The PDK used here is IHP SG13G2 with a modified .lib file: the timing, capacitance and power values were changed, while the .lef, .gds and wire RC files are unchanged. All results below are for the modified .lib, and differ from what the original PDK gives.

==> config.mk <==
export PLATFORM = ihp-sg13g2
export DESIGN_NAME = bellek_hakemi
export DESIGN_NICKNAME = d
export VERILOG_FILES = /design/src/rtl/bellek_hakemi.sv
export SDC_FILE = /design/constraint.sdc
export NUM_CORES = 1
export LEC_CHECK = 0
export ABC_CLOCK_PERIOD_IN_PS = 1600
export BUFFER_PORTS_ARGS = -buffer_cell sg13g2_buf_4
export CAP_MARGIN = 5
export CORE_MARGIN = 20
export CORE_UTILIZATION = 33
export DETAILED_ROUTE_END_ITERATION = 10
export LIB_FILES = /design/modified/sg13g2_stdcell_typ_1p20V_25C.lib
export PLACE_DENSITY = 0.82
export SYNTH_ARGS = -nofsm -noshare
export SYNTH_HDL_FRONTEND = slang
export SYNTH_SLANG_ARGS = --single-unit
==> constraint.sdc <==
create_clock -name clk_i -period 1.6 [get_ports clk_i]
set_input_delay 0.32 -clock clk_i [delete_from_list [all_inputs] [get_ports clk_i]]
set_output_delay 0.32 -clock clk_i [all_outputs]
set_load 0.02 [all_outputs]
==> src/rtl/bellek_hakemi.sv <==
// Round-robin arbiter sharing the iomem bus between the instruction-miss path (B)
// and the data path (V), with a per-grant watchdog and a sticky abort flag.
//
// state  | meaning
// BOS    | idle; arbitrate pending requests (loser of the last grant wins ties)
// IZIN_B | B owns iomem until iomem_ready, watchdog expiry or B dropping valid
// IZIN_V | V owns iomem until iomem_ready, watchdog expiry or V dropping valid
module bellek_hakemi #(
  parameter int unsigned ZAMAN_ASIMI = 255
) (
  input  logic        clk_i,
  input  logic        rst_i,
  input  logic        b_valid_i,
  input  logic [16:0] b_addr_i,
  output logic        b_ready_o,
  output logic [31:0] b_rdata_o,
  input  logic        v_valid_i,
  input  logic [16:0] v_addr_i,
  input  logic [3:0]  v_wstrb_i,
  input  logic [31:0] v_wdata_i,
  output logic        v_ready_o,
  output logic [31:0] v_rdata_o,
  output logic        iomem_valid,
  input  logic        iomem_ready,
  output logic [16:0] iomem_addr,
  output logic [3:0]  iomem_wstrb,
  output logic [31:0] iomem_wdata,
  input  logic [31:0] iomem_rdata,
  output logic        hata_o
);

  typedef enum logic [1:0] {BOS, IZIN_B, IZIN_V} durum_t;

  localparam bit         WD_ACIK = (ZAMAN_ASIMI != 0);
  localparam logic [7:0] SINIR   = WD_ACIK ? 8'(ZAMAN_ASIMI - 1) : 8'd0;

  durum_t     durum;
  logic       son_izin_v;
  logic [7:0] sayac;
  logic       hata;

  logic izin_b, izin_v, aktif, zaman_doldu, bitti;

  assign izin_b      = (durum == IZIN_B);
  assign izin_v      = (durum == IZIN_V);
  assign aktif       = (izin_b & b_valid_i) | (izin_v & v_valid_i);
  assign zaman_doldu = WD_ACIK && aktif && !iomem_ready && (sayac == SINIR);
  assign bitti       = aktif & (iomem_ready | zaman_doldu);

  assign iomem_valid = aktif;
  assign hata_o      = hata;

  always_comb begin
    iomem_addr  = '0;
    iomem_wstrb = '0;
    iomem_wdata = '0;
    if (izin_b) begin
      iomem_addr = b_addr_i;
    end else if (izin_v) begin
      iomem_addr  = v_addr_i;
      iomem_wstrb = v_wstrb_i;
      iomem_wdata = v_wdata_i;
    end
  end

  // On a watchdog abort iomem_ready is low, so the read data is forced to zero.
  assign b_ready_o = izin_b & bitti;
  assign v_ready_o = izin_v & bitti;
  assign b_rdata_o = (b_ready_o && iomem_ready) ? iomem_rdata : '0;
  assign v_rdata_o = (v_ready_o && iomem_ready) ? iomem_rdata : '0;

  always_ff @(posedge clk_i or posedge rst_i) begin
    if (rst_i) begin
      durum      <= BOS;
      son_izin_v <= 1'b1;
      sayac      <= '0;
      hata       <= 1'b0;
    end else begin
      case (durum)
        BOS: begin
          sayac <= '0;
          if (b_valid_i && (!v_valid_i || son_izin_v))
            durum <= IZIN_B;
          else if (v_valid_i)
            durum <= IZIN_V;
        end
        IZIN_B, IZIN_V: begin
          if (!aktif) begin
            durum <= BOS;
            sayac <= '0;
          end else if (bitti) begin
            durum      <= BOS;
            son_izin_v <= izin_v;
            sayac      <= '0;
            if (zaman_doldu)
              hata <= 1'b1;
          end else begin
            sayac <= sayac + 8'd1;
          end
        end
        default: durum <= BOS;
      endcase
    end
  end

endmodule

==> ihp-sg13g2_excerpts/config.mk <==
# Some lines of ihp-sg13g2/config.mk
# The design's config.mk overrides what is set with ?=.
export DONT_USE_CELLS += \
sg13g2_lgcp_1 \
sg13g2_sighold \
sg13g2_slgcp_1 \
sg13g2_dfrbp_2
export IO_PLACER_V ?= Metal2
export IO_PLACER_H ?= Metal3
export MIN_ROUTING_LAYER    ?= Metal2
export MAX_ROUTING_LAYER    ?= Metal5
==> ihp-sg13g2_excerpts/tech.lef <==
# Some lines of ihp-sg13g2/lef/sg13g2_tech.lef
LAYER Metal1
  TYPE ROUTING ;
  DIRECTION HORIZONTAL ;
  PITCH 0.42 ;
  WIDTH 0.16 ;
END Metal1
LAYER Metal2
  TYPE ROUTING ;
  DIRECTION VERTICAL ;
  PITCH 0.48 ;
  WIDTH 0.20 ;
END Metal2
LAYER Metal3
  TYPE ROUTING ;
  DIRECTION HORIZONTAL ;
  PITCH 0.42 ;
  WIDTH 0.20 ;
END Metal3
LAYER Metal4
  TYPE ROUTING ;
  DIRECTION VERTICAL ;
  PITCH 0.48 ;
  WIDTH 0.20 ;
END Metal4
LAYER Metal5
  TYPE ROUTING ;
  DIRECTION HORIZONTAL ;
  PITCH 0.42 ;
  WIDTH 0.20 ;
END Metal5
# Some lines of ihp-sg13g2/lef/sg13g2_stdcell.lef
SITE CoreSite
  CLASS CORE ;
  SIZE 0.48 BY 3.78 ;
END CoreSite
==> ihp-sg13g2_excerpts/setRC.tcl <==
# Some lines of ihp-sg13g2/setRC.tcl
# kohm/um and pF/um, for estimates until the routed wires are extracted.
set_layer_rc -layer Metal2 -resistance 2.53519E-03 -capacitance 1.69121E-04
set_layer_rc -layer Metal3 -resistance 1.54329E-03 -capacitance 1.82832E-04
set_layer_rc -layer Metal4 -resistance 6.31424E-04 -capacitance 1.66454E-04
set_layer_rc -layer Metal5 -resistance 6.84051E-04 -capacitance 8.57431E-05
set_wire_rc -signal -resistance 2.07259E-03 -capacitance 1.73072E-04
set_wire_rc -clock -resistance 2.48603E-03 -capacitance 1.44812E-04
==> ihp-sg13g2_excerpts/modified/cells.lib <==
/* modified .lib: these are not the original PDK's values */
/* An excerpt, not the whole library; the values are the modified ones that the flow read. Cells:
   for some kinds of gate, the type with the most total area after synthesis of run 1. Some cells of
   the worst setup path after layout of run 1 are included. Delay tables are given for some arcs of
   that path, cut to the rows and columns near its slews and loads. The other tables are samples,
   cut to their first index points. Other cells, attributes and tables are omitted. */
/* /design/modified/sg13g2_stdcell_typ_1p20V_25C.lib (modified) */
library (sg13g2_stdcell_typ_1p20V_25C) {
  delay_model : table_lookup;
  capacitive_load_unit (1,pf);
  leakage_power_unit : "1pW";
  time_unit : "1ns";
  voltage_unit : "1V";
  nom_voltage : 1.2;
  power_lut_template (POWER_7x7ds1) {
    variable_1 : input_transition_time;
    variable_2 : total_output_net_capacitance;
  }
  lu_table_template (TIMING_DELAY_7x7ds1) {
    variable_1 : input_net_transition;
    variable_2 : total_output_net_capacitance;
  }
  power_lut_template (passive_POWER_7x1ds1) {
    variable_1 : input_transition_time;
  }
  cell (sg13g2_a22oi_1) {
    area : 10.8486;
    cell_leakage_power : 161.083;
    pin (Y) {
      direction : "output";
      function : "!((A1*A2)+(B1*B2))";
      timing () {
        related_pin : "A1";
        timing_sense : negative_unate;
        timing_type : combinational;
        cell_rise (TIMING_DELAY_7x7ds1) {
          index_1 ("0.0186, 0.0966");
          index_2 ("0.001, 0.0234, 0.039");
          values ( \
            "0.0627273, 0.215238, 0.31986", \
            "0.0951525, 0.253873, 0.358927" \
          );
        }
      }
      internal_power () {
        related_pin : "B2";
        rise_power (POWER_7x7ds1) {
          index_1 ("0.0186, 0.0966");
          index_2 ("0.001, 0.0234");
          values ( \
            "0.00208456, 0.0022814", \
            "0.00187124, 0.00209925" \
          );
        }
      }
    }
    pin (A1) {
      direction : "input";
      capacitance : 0.00270014;
    }
    pin (A2) {
      direction : "input";
      capacitance : 0.00269325;
    }
    pin (B1) {
      direction : "input";
      capacitance : 0.00264295;
    }
    pin (B2) {
      direction : "input";
      capacitance : 0.00262339;
    }
  }
  cell (sg13g2_and2_1) {
    area : 9.072;
    cell_leakage_power : 209.167;
    pin (X) {
      direction : "output";
      function : "(A*B)";
      timing () {
        related_pin : "B";
        timing_sense : positive_unate;
        timing_type : combinational;
        cell_rise (TIMING_DELAY_7x7ds1) {
          index_1 ("0.0186, 0.0966");
          index_2 ("0.001, 0.0234, 0.039");
          values ( \
            "0.0680298, 0.134119, 0.175965", \
            "0.0977107, 0.164557, 0.206458" \
          );
        }
      }
      internal_power () {
        related_pin : "B";
        rise_power (POWER_7x7ds1) {
          index_1 ("0.0186, 0.0966");
          index_2 ("0.001, 0.0234, 0.039");
          values ( \
            "0.00715165, 0.00751999, 0.00752215", \
            "0.00692602, 0.00725576, 0.00734392" \
          );
        }
      }
    }
    pin (A) {
      direction : "input";
      capacitance : 0.00239001;
    }
    pin (B) {
      direction : "input";
      capacitance : 0.00238395;
    }
  }
  cell (sg13g2_and3_2) {
    area : 12.7008;
    pin (X) {
      direction : "output";
      function : "(A*B*C)";
      timing () {
        related_pin : "A";
        timing_sense : positive_unate;
        timing_type : combinational;
        cell_rise (TIMING_DELAY_7x7ds1) {
          index_1 ("0.0186, 0.0966");
          index_2 ("0.001, 0.0468");
          values ( \
            "0.107577, 0.192613", \
            "0.140819, 0.226496" \
          );
        }
      }
    }
    pin (A) {
      direction : "input";
      capacitance : 0.00240119;
    }
    pin (B) {
      direction : "input";
      capacitance : 0.00237252;
    }
    pin (C) {
      direction : "input";
      capacitance : 0.00237617;
    }
  }
  cell (sg13g2_buf_1) {
    area : 7.2576;
    cell_leakage_power : 180.92;
    pin (X) {
      direction : "output";
      function : "A";
    }
    pin (A) {
      direction : "input";
      capacitance : 0.00287451;
    }
  }
  cell (sg13g2_buf_4) {
    area : 14.5152;
    pin (X) {
      direction : "output";
      function : "A";
      timing () {
        related_pin : "A";
        timing_sense : positive_unate;
        timing_type : combinational;
        cell_rise (TIMING_DELAY_7x7ds1) {
          index_1 ("0.0186, 0.0966");
          index_2 ("0.001, 0.0936");
          values ( \
            "0.0651937, 0.134754", \
            "0.103557, 0.174206" \
          );
        }
      }
    }
    pin (A) {
      direction : "input";
      capacitance : 0.00470173;
    }
  }
  cell (sg13g2_dfrbpq_1) {
    area : 48.9888;
    cell_leakage_power : 918.929;
    pin (Q) {
      direction : "output";
      function : "IQ";
    }
    pin (CLK) {
      direction : "input";
      capacitance : 0.00227114;
      internal_power () {
        rise_power (passive_POWER_7x1ds1) {
          index_1 ("0.0186, 0.0966");
          values ( \
            "0.00994212, 0.00959445" \
          );
        }
      }
    }
    pin (D) {
      direction : "input";
      capacitance : 0.00116409;
    }
    pin (RESET_B) {
      direction : "input";
      capacitance : 0.00417106;
    }
    ff (IQ,IQN) {
      clear : "RESET_B'";
      clocked_on : "CLK";
      next_state : "D";
    }
  }
  cell (sg13g2_dfrbpq_2) {
    area : 50.8032;
    pin (Q) {
      direction : "output";
      function : "IQ";
      timing () {
        related_pin : "CLK";
        timing_sense : non_unate;
        timing_type : rising_edge;
        cell_fall (TIMING_DELAY_7x7ds1) {
          index_1 ("0.0186, 0.0966");
          index_2 ("0.001, 0.0468");
          values ( \
            "0.25353, 0.348337", \
            "0.310647, 0.405344" \
          );
        }
      }
    }
    pin (CLK) {
      direction : "input";
      capacitance : 0.00227883;
    }
    pin (D) {
      direction : "input";
      capacitance : 0.00116709;
    }
    pin (RESET_B) {
      direction : "input";
      capacitance : 0.00420719;
    }
    ff (IQ,IQN) {
      clear : "RESET_B'";
      clocked_on : "CLK";
      next_state : "D";
    }
  }
  cell (sg13g2_inv_1) {
    area : 5.4432;
    cell_leakage_power : 98.915;
    pin (Y) {
      direction : "output";
      function : "!(A)";
      timing () {
        related_pin : "A";
        timing_sense : negative_unate;
        timing_type : combinational;
        cell_rise (TIMING_DELAY_7x7ds1) {
          index_1 ("0.0186, 0.0966, 0.174");
          index_2 ("0.001, 0.0234");
          values ( \
            "0.0187139, 0.0772562", \
            "0.0362484, 0.115915", \
            "0.045008, 0.146537" \
          );
        }
      }
    }
    pin (A) {
      direction : "input";
      capacitance : 0.00283878;
    }
  }
  cell (sg13g2_mux2_1) {
    area : 18.144;
    cell_leakage_power : 509.922;
    pin (X) {
      direction : "output";
      function : "(!S*A0)+(S*A1)";
      timing () {
        related_pin : "A0";
        timing_sense : positive_unate;
        timing_type : combinational;
        cell_rise (TIMING_DELAY_7x7ds1) {
          index_1 ("0.0186, 0.0966, 0.174");
          index_2 ("0.001, 0.0234, 0.039");
          values ( \
            "0.0979808, 0.185564, 0.240616", \
            "0.142025, 0.230021, 0.285192", \
            "0.171996, 0.2611, 0.316449" \
          );
        }
      }
    }
    pin (A0) {
      direction : "input";
      capacitance : 0.00280836;
    }
    pin (A1) {
      direction : "input";
      capacitance : 0.00291346;
    }
    pin (S) {
      direction : "input";
      capacitance : 0.00510081;
    }
  }
  cell (sg13g2_nand2_1) {
    area : 7.2576;
    pin (Y) {
      direction : "output";
      function : "!(A*B)";
      timing () {
        related_pin : "B";
        timing_sense : negative_unate;
        timing_type : combinational;
        cell_rise (TIMING_DELAY_7x7ds1) {
          index_1 ("0.0186, 0.0966");
          index_2 ("0.001, 0.0234");
          values ( \
            "0.0293918, 0.100163", \
            "0.0579826, 0.148155" \
          );
        }
      }
    }
    pin (A) {
      direction : "input";
      capacitance : 0.0026262;
    }
    pin (B) {
      direction : "input";
      capacitance : 0.00271009;
    }
  }
  cell (sg13g2_nand3_1) {
    area : 9.072;
    cell_leakage_power : 108.981;
    pin (Y) {
      direction : "output";
      function : "!(A*B*C)";
    }
    pin (A) {
      direction : "input";
      capacitance : 0.00262059;
    }
    pin (B) {
      direction : "input";
      capacitance : 0.00273864;
    }
    pin (C) {
      direction : "input";
      capacitance : 0.00271104;
    }
  }
  cell (sg13g2_nand3b_1) {
    area : 12.7008;
    pin (Y) {
      direction : "output";
      function : "!(!A_N*B*C)";
      timing () {
        related_pin : "A_N";
        timing_sense : positive_unate;
        timing_type : combinational;
        cell_fall (TIMING_DELAY_7x7ds1) {
          index_1 ("0.0186, 0.0966");
          index_2 ("0.001, 0.0234");
          values ( \
            "0.0845244, 0.237603", \
            "0.119557, 0.272657" \
          );
        }
      }
    }
    pin (A_N) {
      direction : "input";
      capacitance : 0.00202253;
    }
    pin (B) {
      direction : "input";
      capacitance : 0.00270551;
    }
    pin (C) {
      direction : "input";
      capacitance : 0.00272075;
    }
  }
  cell (sg13g2_nor2_1) {
    area : 7.2576;
    cell_leakage_power : 114.434;
    pin (Y) {
      direction : "output";
      function : "!(A+B)";
      timing () {
        related_pin : "A";
        timing_sense : negative_unate;
        timing_type : combinational;
        cell_rise (TIMING_DELAY_7x7ds1) {
          index_1 ("0.0186, 0.0966");
          index_2 ("0.001, 0.0234");
          values ( \
            "0.050757, 0.20923", \
            "0.0793888, 0.246888" \
          );
        }
      }
    }
    pin (A) {
      direction : "input";
      capacitance : 0.00270621;
    }
    pin (B) {
      direction : "input";
      capacitance : 0.00259796;
    }
  }
  cell (sg13g2_o21ai_1) {
    area : 9.072;
    cell_leakage_power : 139.304;
    pin (Y) {
      direction : "output";
      function : "!((A1+A2)*B1)";
      timing () {
        related_pin : "A1";
        timing_sense : negative_unate;
        timing_type : combinational;
        cell_rise (TIMING_DELAY_7x7ds1) {
          index_1 ("0.0186, 0.0966");
          index_2 ("0.001, 0.0234, 0.039");
          values ( \
            "0.0721888, 0.241517, 0.357463", \
            "0.102976, 0.276515, 0.392766" \
          );
        }
      }
    }
    pin (A1) {
      direction : "input";
      capacitance : 0.00306811;
    }
    pin (A2) {
      direction : "input";
      capacitance : 0.00303995;
    }
    pin (B1) {
      direction : "input";
      capacitance : 0.00292076;
    }
  }
  cell (sg13g2_xor2_1) {
    area : 14.5152;
    cell_leakage_power : 236.566;
    pin (X) {
      direction : "output";
      function : "(A^B)";
      timing () {
        related_pin : "A";
        timing_sense : non_unate;
        timing_type : combinational;
        cell_rise (TIMING_DELAY_7x7ds1) {
          index_1 ("0.0186, 0.0966, 0.174");
          index_2 ("0.001, 0.0234, 0.039");
          values ( \
            "0.0669479, 0.21736, 0.320378", \
            "0.0995671, 0.255094, 0.358447", \
            "0.119529, 0.286858, 0.391076" \
          );
        }
      }
    }
    pin (A) {
      direction : "input";
      capacitance : 0.00482603;
    }
    pin (B) {
      direction : "input";
      capacitance : 0.00431391;
    }
  }
}
(results with the modified .lib)
# Yosys cells after proc, flatten, opt, wreduce, memory -nomap -nowiden
# Cells that the tools add are included.
# Widths: inputs -> output; s select.
# op_classes
addsub,1
n_eq_ne,5
mux,16
bitwise,7
n_reduce_logical,14
# op_table
operator,n
$mux 32,4
$mux 17,2
$mux 8,2
$pmux 8 s2,1
$add 8x1->8 const B,1
$eq 8x8->1 const B,1
$mux 2,4
$mux 4,2
$ne 3x3->1 const B,2
$and 1x1->1,5
$logic_and 1x1->1,5
$pmux 2 s2,1
$reduce_and 4->1,1
$reduce_and 3->1,1
$eq 2x1->1 const B,1
$eq 2x2->1 const B,1
$logic_not 1->1,2
$logic_not 2->1,1
$or 1x1->1,2
$reduce_and 2->1,1
$reduce_bool 2->1,1
$reduce_or 2->1,1
$logic_or 1x1->1,1
# word_totals
register_bits,12
input_bits,107
out_inout_bits,121
elab_cells,47

# Depth between registers and ports, before layout
# Gate-level depths: netlist of run 1.
# logic_depth
ltp_word,10
depth_mapped,6
mapped_depth_nobuf,4

# Worst setup path before layout of run 1
# Ideal clock, no wire load.
# synth_path
kind,reg-to-output
from,reg durum[0]
to,out v_rdata_o[10]
t_arrival_ns,1.074
t_required_ns,1.280
path_slack_ns,0.206
stages_incl_launch_ff,7
path_buffers,2
path_cell_list,dfrbpq_1 -> nand3b_1 -> nand2_1 -> and3_1 -> buf_2 -> buf_8 -> and2_1
# synth_between
elab_chain_len,10
word_cells_on_any_way,12
cone_classes,eq/ne (2); mux (1); bitwise (6); reduce/logical (3)
# synth_rtl
element,line,rtl
"start, declared",37,durum_t durum;
"start signal, assigned",74,durum <= BOS;
"start signal, assigned",83,durum <= IZIN_B;
"start signal, assigned",85,durum <= IZIN_V;
$eq 2x1->1 / $eq 2x2->1 (equally long branches),"44, 45",
$and 1x1->1,46,assign aktif = (izin_b & b_valid_i) | (izin_v & v_valid_i);
$or 1x1->1 (*),46,
named net iomem_valid,23,"output logic iomem_valid,"
$logic_and 1x1->1 (2 in series),47,assign zaman_doldu = WD_ACIK && aktif && !iomem_ready && (sayac == SINIR);
$or 1x1->1,48,assign bitti = aktif & (iomem_ready | zaman_doldu);
$and 1x1->1 (*),48,
$and 1x1->1 (*),68,assign v_ready_o = izin_v & bitti;
$logic_and 1x1->1 (*),70,assign v_rdata_o = (v_ready_o && iomem_ready) ? iomem_rdata : '0;
$mux 32 (*),70,
"end, declared",22,"output logic [31:0] v_rdata_o,"
# The timed path passes the listed nets; every way through them passes the cells marked *.

# Final worst setup path of run 1
# layout_path
from,reg durum[0]
to,out v_rdata_o[20]
# layout_between
elab_chain_len,10
word_cells_on_any_way,12
cone_classes,eq/ne (2); mux (1); bitwise (6); reduce/logical (3)
# layout_rtl
element,line
$eq 2x1->1 / $eq 2x2->1 (equally long branches),"44, 45"
$and 1x1->1,46
$or 1x1->1,46
$logic_and 1x1->1 (2 in series),47
$or 1x1->1,48
$and 1x1->1,48
$and 1x1->1 (*),68
$logic_and 1x1->1 (*),70
$mux 32 (*),70
# Mark *: on every way between the ends. The rest lies on a longest branch, timed or not.

# Cells and area after synthesis of run 1, for the excerpt's cell types
# synth_cell_usage
lib_cell,n,area_um2
and2_1,102,925.3
dfrbpq_1,12,587.9
a22oi_1,18,195.3
inv_1,20,108.9
xor2_1,7,101.6
buf_1,10,72.6
nor2_1,9,65.3
nand3_1,5,45.4
nand2_1,4,29.0
o21ai_1,3,27.2
nand3b_1,2,25.4
mux2_1,1,18.1
other types (10),25,299.4
all cells,218,2501.4

# Slew, load and delay along the final worst setup path of run 1
# Extracted parasitics: loads include the wires, and delays are computed at the effective capacitance, not at the whole load.
# layout_path_start
kind,reg-to-output
launch_clock_arrival_ns,0.1547
# layout_path_arcs
lib_cell,pins,edges,wire_delay_in_ns,input_transition_ns,load_cap_pF,arc_delay_ns
dfrbpq_2,CLK -> Q,rise -> fall,0.0000,0.0372,0.0220,0.3105
nand3b_1,A_N -> Y,fall -> fall,0.0004,0.0704,0.0072,0.1505
nand2_1,B -> Y,fall -> rise,0.0000,0.0957,0.0077,0.0846
and3_2,A -> X,rise -> rise,0.0001,0.0626,0.0340,0.1874
buf_1,A -> X,rise -> rise,0.0006,0.0898,0.0201,0.1254
and2_1,B -> X,rise -> rise,0.0003,0.0827,0.0083,0.1140
buf_4,A -> X,rise -> rise,0.0001,0.0444,0.0247,0.0956
# layout_path_end
t_arrival_ns,1.2245
t_required_ns,1.2800
path_slack_ns,0.0555

(results with the modified .lib)
==> results.ini, run 1 <==
[clock_tree]
cts_buffers=3
cts_hold_buf=0
insertion_delay_ns=0.15
clk_path_buf_depth=2
cts_sinks=12
root_buffer=buf_4
cts.htree.levels=1
cts_tree=built
clk_pin_slew_ns=0.04

[detailed_routing]
wl_um=14900
dr.pass1.iters=4
via_per_inst=5.00
post_drt_wl_per_cell_um=32.2
routed-via-count=2308
drcViolationCount=0
drtIter0Drc=100
ant_nets=0

[power]
power_leakage_nw=254
max-vdd-ir-drop_v=0.00352
power_density_nw_per_um2=264

[synth]
yosys-top-cells-area=and2_1 (37%), dfrbpq_1 (24%), a22oi_1 (7.8%), inv_1 (4.4%), xor2_1 (4.1%)
ys_types=22
ys_ff_latch=12
synth_top_area_share_pct=37.0
synthCells=218
synth_nets=325
synth-compound-area-share_pct=10.7
syn_avg_cell_area_sq_um=11.5
netlist_area_sq_um=2500
yosys_warnings=1
muxShareOfSynthArea_pct=0.725
yosysSeqAreaShare_pct=23.5
yosysMostFrequentCell=and2_1
synth_comb_area_leader=simple AND/OR/NAND/NOR gates
synthFlopType=dfrbpq_1
synth-xor-area-share_pct=4.06
synth-simple-area-share_pct=49.5
yosysTopAreaCell=and2_1
synth_commonest_cells=and2_1 (102), inv_1 (20), a22oi_1 (18)

[timing]
period_needed_ns=1.54
relSlewSlack_pct=86.4
report.final.slew_viol_count=0
fin_crit_sh_pct=96.5
drv_fanout=0
setup_violations=0
hold_violations=0
worstMarginPinSlew_ns=0.340
fmax_mhz=647
clock_skew_ns=0.00221

[floorplan]
dieArea_sq_um=16100
die_y_um=127
fp-row-count=22
die_x_um=127
core_region_area_sq_um=7220
taps=0
start_util_pct=34.6
io_pins=228

[cells_and_area]
stdcell_area_sq_um=5940
areaGrowthSynthToFinish_pct=137
drive_gt1_share_pct=54.3
utilization_pct=82.2
layout.nets=571
diodes=0

[grt]
grt_pass1_wl_um=20100
grt_max_degree=9
track_usage_pct=12.0
antenna_found_initial=0
grt_pass1_vias=2274
grt_overflow=0

[setup_path]
critPathMaxStageDelay_ns=0.31
cp-start-kind=register
end_kind=primary output
crit_slowest_cell=dfrbpq_2
path_max_fanout=7
required_ns=1.28
cp_cell_sequence=nand3b_1 -> nand2_1 -> and3_2 -> buf_1 -> and2_1 -> buf_4
arrival_ns=1.22
path_class=register to primary output

[worst_hold_path]
hp-class=input pin to register

[placed_design]
place_hpwl_um=13800
numPortBuffers=227
placed_area_sq_um=5830
place_congestion=0.673

[outcome]
status=finished clean

[flow_run]
drv_cap=0

[cell usage in the layout, fill, tap and decap left out, types with 2 or more instances in the layout]
cell type,instances
buf_4,232
and2_1,102
inv_1,20
a22oi_1,18
buf_1,16
buf_2,13
dfrbpq_1,10
nor2_1,9
xor2_1,7
nand3_1,5
nand2_1,4
nand4_1,4
nor2b_1,3
o21ai_1,3
nand3b_1,2
a21oi_1,2
nand2b_1,2
nor2b_2,2
dfrbpq_2,2
[worst max-delay path, delay by kind of cell (launching register included)]
family / cells / cell delay (ns)
buffers and inverters: 2 / 0.23
DFF: 1 / 0.31
and+or+nand+nor: 4 / 0.53
[metrics by stage]
step	cells	total power [mW]	hold WS [ns]	worst slack (ns)	setup TNS, ns
2_1_floorplan	218	0.812	0.404	0.206	0
3_3_place_gp	457	1.39	0.412	0.165	0
3_5_place_dp	457	1.41	0.418	0.121	0
4_1_cts	460	1.55	0.381	0.00424	0
5_1_grt	462	1.63	0.397	-0.00337	-0.00561
6_report	462	1.57	0.385	0.0555	0
[sequential cells by signal, summed over array words and instances (netlist names)]
name / cells
son_izin_v: 1
durum: 2
hata_o: 1
sayac: 8
[layer usage]
| metal | up-vias | track usage (%) | routed length, um |
|---|---|---|---|
| Metal4 | 0 | 0 | 205 |
| Metal5 | - | 0 | 0 |
| Metal3 | 45 | 18.8 | 6830 |
| Metal2 | 1073 | 30.9 | 7830 |
| Metal1 | 1190 | - | - |
[repair_timing]
| action | 4_1_cts | 5_1_grt |
|---|---|---|
| setup endpoints to repair | 44 | 83 |
| setup buffers | 0 | 2 |
| pin swaps | 0 | 1 |
| gates resized for setup | 7 | 15 |
[area by class of cell]
cell class              instances  area, sq um
fillers                       309         1290
multi-input cells             169         1630
flip-flops and latches         12          591
clock buffers                   3         43.5
repair buffers                258         3560
inverters                      20          109
[cell families after synthesis]
group	after synthesis
buffers and inverters	37
flip-flops	12
multiplexers	1
AND/OR/NAND/NOR	136
AO/OA/AOI/OAI	25
XOR/XNOR	7
[report_power, final]
group	internal [mW]	switching [mW]	total (mW)
clock	0.0757	0.0552	0.131
sequential	0.399	0.0158	0.415
combinational	0.545	0.474	1.02
total	1.02	0.545	1.57
[path summary, 6_finish.rpt]
path | startpoint | slack (ns) | cells after the start | to
worst min register to register | hata_o | 0.43 | 1 | hata_o
worst min-delay path | b_valid_i | 0.38 | 3 | durum[0]
worst max-delay path | durum[0] | 0.06 | 6 | v_rdata_o[20]
min in group asynchronous | rst_i | 0.53 | 2 | sayac[3]
worst max register to register | durum[0] | 0.24 | 5 | sayac[4]
max in group asynchronous | rst_i | 0.85 | 3 | sayac[5]
(Power assumes the default switching activity.)
==> run 2, diff against run 1 <==
- CELL_PAD_IN_SITES_DETAIL_PLACEMENT: unset -> 1
- CELL_PAD_IN_SITES_GLOBAL_PLACEMENT: unset -> 2
- CORE_UTILIZATION: 33 -> 14
- PLACE_DENSITY: 0.82 -> unset
- PLACE_DENSITY_LB_ADDON: unset -> 0.1
- SLEW_MARGIN: unset -> 30
(results with the modified .lib)
==> run 2 against run 1 <==
  * Register-to-register slack better by 0.04 ns
  * Combinational power is essentially flat
  * Sequential share of layout area is 0.13 points lower
  * Critical path depth up 1
  * Sequential power about the same
  * Clock skew hardly changed
  * Non-clock buffer count grew 4
  * Worst setup slack better by 0.0093 ns
  * Via count shrank 4.5%
  * Die area is 87% higher
  * Wire length up 0.40%
  * Clock power grew 6%
==> results.ini, run 2 (synthesized netlist as in run 1, its figures left out) <==
[outcome]
status=finished clean  ; unchanged

[worst_hold_path]
hp-class=input pin to register  ; unchanged
hold_path_startpoint=b_valid_i  ; unchanged
holdPathStages=3  ; unchanged
min_to=durum[0]  ; unchanged

[cells_and_area]
final_cell_mix=buf_4 (229), and2_1 (100), inv_1 (20), a22oi_1 (18), buf_1 (17)  ; was buf_4 (232), and2_1 (102), inv_1 (20), a22oi_1 (18), buf_1 (16)
largest_reg_flops=8  ; unchanged
final_common_cell=buf_4  ; unchanged
layout.nets=575  ; was 571
regArea_sq_um=597  ; was 591 sq um
diodes=0  ; unchanged
multiInputGateArea_sq_um=1650  ; was 1630 sq um
areaGrowthSynthToFinish_pct=143  ; was 137%
top_register=sayac  ; unchanged
fillCellCount=1316  ; was 309
reg_top3=sayac (8), durum (2)  ; unchanged
drive_gt1_share_pct=56.0  ; was 54.3%

[clock_tree]
clk_path_buf_depth=2  ; unchanged
cts_sinks=12  ; unchanged
clk_pin_slew_ns=0.04  ; about the same
cts_tree=built  ; unchanged
insertion_delay_ns=0.16  ; was 0.15 ns
cts_buffers=3  ; unchanged
cts.htree.levels=1  ; unchanged
root_buffer=buf_4  ; unchanged
cts_hold_buf=0  ; unchanged

[setup_path]
arrival_ns=1.22  ; about the same
required_ns=1.28  ; about the same
cp-start-kind=register  ; unchanged
end_kind=primary output  ; unchanged
r2r-start=sayac[1]  ; was durum[0]
path_class=register to primary output  ; unchanged
path_max_fanout=6  ; was 7
r2r_setup_slack_ns=0.28  ; was 0.24 ns
reg2regPathDepth=4  ; was 5
rr_endpoint=sayac[5]  ; was sayac[4]

[timing]
drv_fanout=0  ; unchanged
hold_violations=0  ; unchanged
hold_ws_ns=0.389  ; was 0.385 ns
worstMarginPinSlew_ns=0.374  ; was 0.340 ns
report.final.slew_viol_count=0  ; unchanged
fmax_mhz=651  ; was 647 MHz
fin_crit_sh_pct=96.0  ; was 96.5%
clock_skew_ns=0.00209  ; was 0.00221 ns
setup_violations=0  ; unchanged
relSlewSlack_pct=85.1  ; was 86.4%
period_needed_ns=1.54  ; about the same

[floorplan]
taps=0  ; unchanged
die_x_um=174  ; was 127 um
die_y_um=174  ; was 127 um
start_util_pct=14.6  ; was 34.6%
dieArea_sq_um=30200  ; was 16100 sq um
fp-row-count=34  ; was 22
core_region_area_sq_um=17100  ; was 7220 sq um
io_pins=228  ; unchanged

[power]
pwr-share-seq_pct=26.3  ; was 26.5%
clkPwrFrac_pct=8.8  ; was 8.4%
combinationalPowerShare_pct=64.9  ; was 65.1%
p_total_mw=1.57  ; about the same
power_density_nw_per_um2=259  ; was 264 nW/um^2
max-vdd-ir-drop_v=0.00412  ; was 0.00352 V
p_switching_mw=0.541  ; was 0.545 mW
p_int_mw=1.03  ; was 1.02 mW
switching_share_pct=34.4  ; was 34.8%
power_leakage_nw=1180  ; was 254 nW

[detailed_routing]
drtIter0Drc=72  ; was 100
post_drt_wl_per_cell_um=32.0  ; was 32.2 um
ant_nets=0  ; unchanged
wl_um=14900  ; about the same
drcViolationCount=0  ; unchanged
dr.pass1.iters=4  ; unchanged
via_per_inst=4.73  ; was 5.00
routed-via-count=2205  ; was 2308

[placed_design]
numPortBuffers=227  ; unchanged
place_congestion=0.653  ; was 0.673
place_hpwl_um=13700  ; was 13800 um

[grt]
grt_pass1_vias=2353  ; was 2274
grt_overflow=0  ; unchanged
grt_max_degree=9  ; unchanged
track_usage_pct=6.37  ; was 12.0%
antenna_found_initial=0  ; unchanged
grt_pass1_wl_um=20800  ; was 20100 um

[flow_run]
drv_cap=0  ; unchanged

run 2: changes by cell type in the layout (fill, tap and decap cells not counted), sizes merged:
cell	before	now
buf	261	265
run 2: area by class of cell:
type	count	area share (%)
sequential	12	9.83
multi-input combinational	169	27.1
inverter	20	1.79
timing repair buffer	262	60.6
clock buffer	3	0.717
run 2: what timing repair did:
action                     in CTS  in global routing
setup buffers                   2                  6
gates resized for setup         8                 29
setup endpoints to repair      98                 72
pin swaps                       0                  6
run 2: routing by layer:
layer	vias up	GRT usage (%)	wire length, um
Metal4	0	0	1
Metal5	-	0	0
Metal2	1007	15.5	8040
Metal3	2	10.5	6890
Metal1	1196	-	-
run 2: per-stage QoR:
step	TNS (ns)	cells	instance area (sq um)	utilization (%)	worst slack [ns]
final	0	466	6070	35.4	0.0648
after floorplan	0	218	2500	-	0.206
after detailed placement	0	455	5830	34.0	0.0269
after CTS	0	460	5910	34.5	0.00414
after global routing	-0.00959	466	6070	35.4	-0.00511
after global placement	0	455	5830	34.0	0.0826
run 2: power groups by stage:
| stage | Clock, mW | Combinational (mW) | Sequential [mW] |
|---|---|---|---|
| floorplan | 0 | 0.396 | 0.416 |
| global placement | 0 | 0.992 | 0.417 |
| detailed placement | 0 | 0.996 | 0.417 |
| CTS | 0.141 | 1.01 | 0.413 |
| global route | 0.148 | 1.10 | 0.417 |
| finish | 0.139 | 1.02 | 0.414 |
run 2: critical path: stages (launching register included):
cell and delay (ns):
dfrbpq_2 0.31, nand3b_1 0.15, nand2_2 0.07, and3_2 0.17, buf_8 0.09, buf_2 0.08, and2_1 0.09, buf_4 0.10
run 2: how the worst max path moves through the flow:
| stage | to | startpoint | depth (start not counted) |
|---|---|---|---|
| floorplan | v_rdata_o[10] | durum[0] | 6 |
| global placement | iomem_wdata[27] | durum[1] | 6 |
| detailed placement | iomem_wdata[27] | durum[1] | 6 |
| CTS | v_rdata_o[14] | durum[0] | 7 |
| global route | v_rdata_o[11] | durum[1] | 7 |
| finish | v_rdata_o[27] | durum[0] | 7 |
==> run 3, diff against run 2 <==
- CORE_ASPECT_RATIO: unset -> 1.5
(results with the modified .lib)
==> run 3 against run 2 <==
  * Wire length grew 0.88%
  * Maximum frequency fell by 0.47%
  * Sequential share of layout area is essentially flat
  * Register-to-register slack improved by 0.11 ns
  * First-iteration DRC count decreased by 33%
  * Sequential power rose by 1%
  * Final area down 1.1%
  * Critical path depth did not move
  * Flip-flop and latch count stayed put
==> results.ini, run 3 (synthesized netlist as in run 1, its figures left out) <==
[floorplan]
io_pins=228  ; unchanged
taps=0  ; unchanged
fp-row-count=42  ; was 34
die_y_um=204  ; was 174 um
die_x_um=149  ; was 174 um
start_util_pct=14.5  ; was 14.6%
dieArea_sq_um=30400  ; was 30200 sq um
core_region_area_sq_um=17300  ; was 17100 sq um

[setup_path]
end_kind=primary output  ; unchanged
path_max_fanout=7  ; was 6
path_buf_inv=3  ; unchanged
crit_slowest_cell=dfrbpq_2  ; unchanged
path_class=register to primary output  ; unchanged
required_ns=1.28  ; about the same
rr_endpoint=sayac[4]  ; was sayac[5]
reg2regPathDepth=5  ; was 4
cp_top_family=simple AND/OR/NAND/NOR gates  ; unchanged
cp-start-kind=register  ; unchanged
crit_path_frequent_cell=buf_4
r2r_setup_slack_ns=0.39  ; was 0.28 ns
cp_cell_sequence=nand3b_1 -> nand2_1 -> and3_1 -> buf_2 -> buf_4 -> and2_1 -> buf_4  ; was nand3b_1 -> nand2_2 -> and3_2 -> buf_8 -> buf_2 -> and2_1 -> buf_4
critPathMaxStageDelay_ns=0.31  ; about the same
r2r-start=durum[0]  ; was sayac[1]
arrival_ns=1.22  ; about the same

[worst_hold_path]
hold_path_startpoint=hata_o  ; was b_valid_i
min_to=hata_o  ; was durum[0]
hp-class=register to register  ; was input pin to register
holdPathStages=1  ; was 3

[cells_and_area]
drive_gt1_share_pct=53.8  ; was 56.0%
layout.nets=574  ; was 575
diodes=0  ; unchanged
top_register=sayac  ; unchanged
largest_reg_flops=8  ; unchanged
fillCellCount=1297  ; was 1316
stdcell_area_sq_um=6000  ; was 6070 sq um
final_common_cell=buf_4  ; unchanged
instances_no_fill=465  ; was 466
areaGrowthSynthToFinish_pct=140  ; was 143%
reg_top3=sayac (8), durum (2)  ; unchanged
final_cell_mix=buf_4 (232), and2_1 (102), inv_1 (20), buf_1 (20), a22oi_1 (18)  ; was buf_4 (229), and2_1 (100), inv_1 (20), a22oi_1 (18), buf_1 (17)

[clock_tree]
cts.htree.levels=1  ; unchanged
cts_buffers=3  ; unchanged
clk_pin_slew_ns=0.02  ; was 0.04 ns
insertion_delay_ns=0.12  ; was 0.16 ns
cts_tree=built  ; unchanged
cts_sinks=12  ; unchanged
root_buffer=buf_8  ; was buf_4
clk_path_buf_depth=2  ; unchanged
cts_hold_buf=0  ; unchanged

[placed_design]
pre_cts_ws_ns=0.0309  ; was 0.0269 ns
place_congestion=0.646  ; was 0.653
numPortBuffers=227  ; unchanged
placed_area_sq_um=5830  ; about the same
place_hpwl_um=13900  ; was 13700 um
place_inst=457  ; was 455

[grt]
grt_overflow=0  ; unchanged
grt_pass1_wl_um=21000  ; was 20800 um
antenna_found_initial=0  ; unchanged
track_usage_pct=6.56  ; was 6.37%
grt_max_degree=9  ; unchanged
grt_pass1_vias=2429  ; was 2353

[detailed_routing]
dr.pass1.iters=4  ; unchanged
ant_nets=0  ; unchanged
drtIter0Drc=48  ; was 72
post_drt_wl_per_cell_um=32.4  ; was 32.0 um
via_per_inst=4.60  ; was 4.73
drcViolationCount=0  ; unchanged
wl_um=15100  ; was 14900 um
routed-via-count=2138  ; was 2205

[timing]
worstMarginPinSlew_ns=0.198  ; was 0.374 ns
fin_crit_sh_pct=96.4  ; was 96.0%
fmax_mhz=648  ; was 651 MHz
relSlewSlack_pct=92.1  ; was 85.1%
rsz0062_at_grt=yes
hold_violations=0  ; unchanged
setup_ws_ns=0.0575  ; was 0.0648 ns
drv_fanout=0  ; unchanged
setup_violations=0  ; unchanged
report.final.slew_viol_count=0  ; unchanged
clock_skew_ns=0.000562  ; was 0.00209 ns
period_needed_ns=1.54  ; about the same

[power]
switching_share_pct=33.2  ; was 34.4%
clkPwrFrac_pct=13.4  ; was 8.8%
pwr-share-seq_pct=25.4  ; was 26.3%
combinationalPowerShare_pct=61.2  ; was 64.9%
p_int_mw=1.10  ; was 1.03 mW
power_density_nw_per_um2=275  ; was 259 nW/um^2
max-vdd-ir-drop_v=0.00259  ; was 0.00412 V
power_leakage_nw=1210  ; was 1180 nW
p_switching_mw=0.549  ; was 0.541 mW

[outcome]
status=finished clean  ; unchanged

[flow_run]
drv_cap=0  ; unchanged

-- run 3: cell types whose count changed in the layout (fill, tap and decap cells not counted), sizes merged --
cell and delta:
buf -1
-- run 3: how the worst max path moves through the flow --
stage | startpoint | depth (start not counted) | slack, ns | to
after CTS | durum[1] | 7 | 0.003 | v_rdata_o[30]
final | durum[0] | 7 | 0.06 | v_rdata_o[30]
after detailed placement | durum[1] | 7 | 0.03 | v_rdata_o[30]
after global routing | durum[0] | 7 | -0.04 | v_rdata_o[23]
after floorplan | durum[0] | 6 | 0.21 | v_rdata_o[10]
after global placement | durum[1] | 7 | 0.06 | v_rdata_o[21]
-- run 3: through the flow --
stage	TNS (ns)	hold WS (ns)	util, %	power [mW]
3_3_place_gp	0	0.439	33.7	1.41
2_1_floorplan	0	0.404	-	0.812
5_1_grt	-0.471	0.474	34.7	1.75
3_5_place_dp	0	0.439	33.7	1.42
4_1_cts	0	0.436	34.2	1.65
6_report	0	0.437	34.7	1.65
-- run 3: final cells by class --
cell class / count / area (sq um) / share of cell area (%)
multi-input cells: 169 / 1640 / 27.3
repair buffers: 261 / 3590 / 59.9
clock buffers: 3 / 70.8 / 1.18
flip-flops and latches: 12 / 591 / 9.85
inverters: 20 / 109 / 1.81
-- run 3: what timing repair did --
| action | in CTS | in global routing |
|---|---|---|
| gates resized for setup | 7 | 16 |
| endpoints found under the setup margin | 70 | 83 |
| setup buffers | 1 | 4 |
| hold endpoints to repair | 0 | 0 |
| pin swaps | 0 | 1 |
-- run 3: per-layer routing --
layer / vias up / track usage [%] / wire length (um)
Metal1: 1194 / - / -
Metal2: 940 / 16.7 / 8360
Metal3: 4 / 10.2 / 6680
Metal4: 0 / 0 / 17
Metal5: - / 0 / 0
-- run 3: power groups by stage --
stage                     Sequential [mW]  Clock (mW)  Combinational [mW]
final                               0.419       0.222                1.01
after detailed placement            0.420           0               0.996
after global placement              0.419           0               0.989
after floorplan                     0.416           0               0.396
after global routing                0.422       0.237                1.09
after CTS                           0.419       0.226                1.01
-- run 3: worst reg2reg max path, delay by kind of cell (launching register included) --
kind / cells / stage delay (ns)
AOI/OAI and AO/OA: 2 / 0.31
buffers and inverters: 1 / 0.15
DFF: 1 / 0.31
and+or+nand+nor: 2 / 0.26
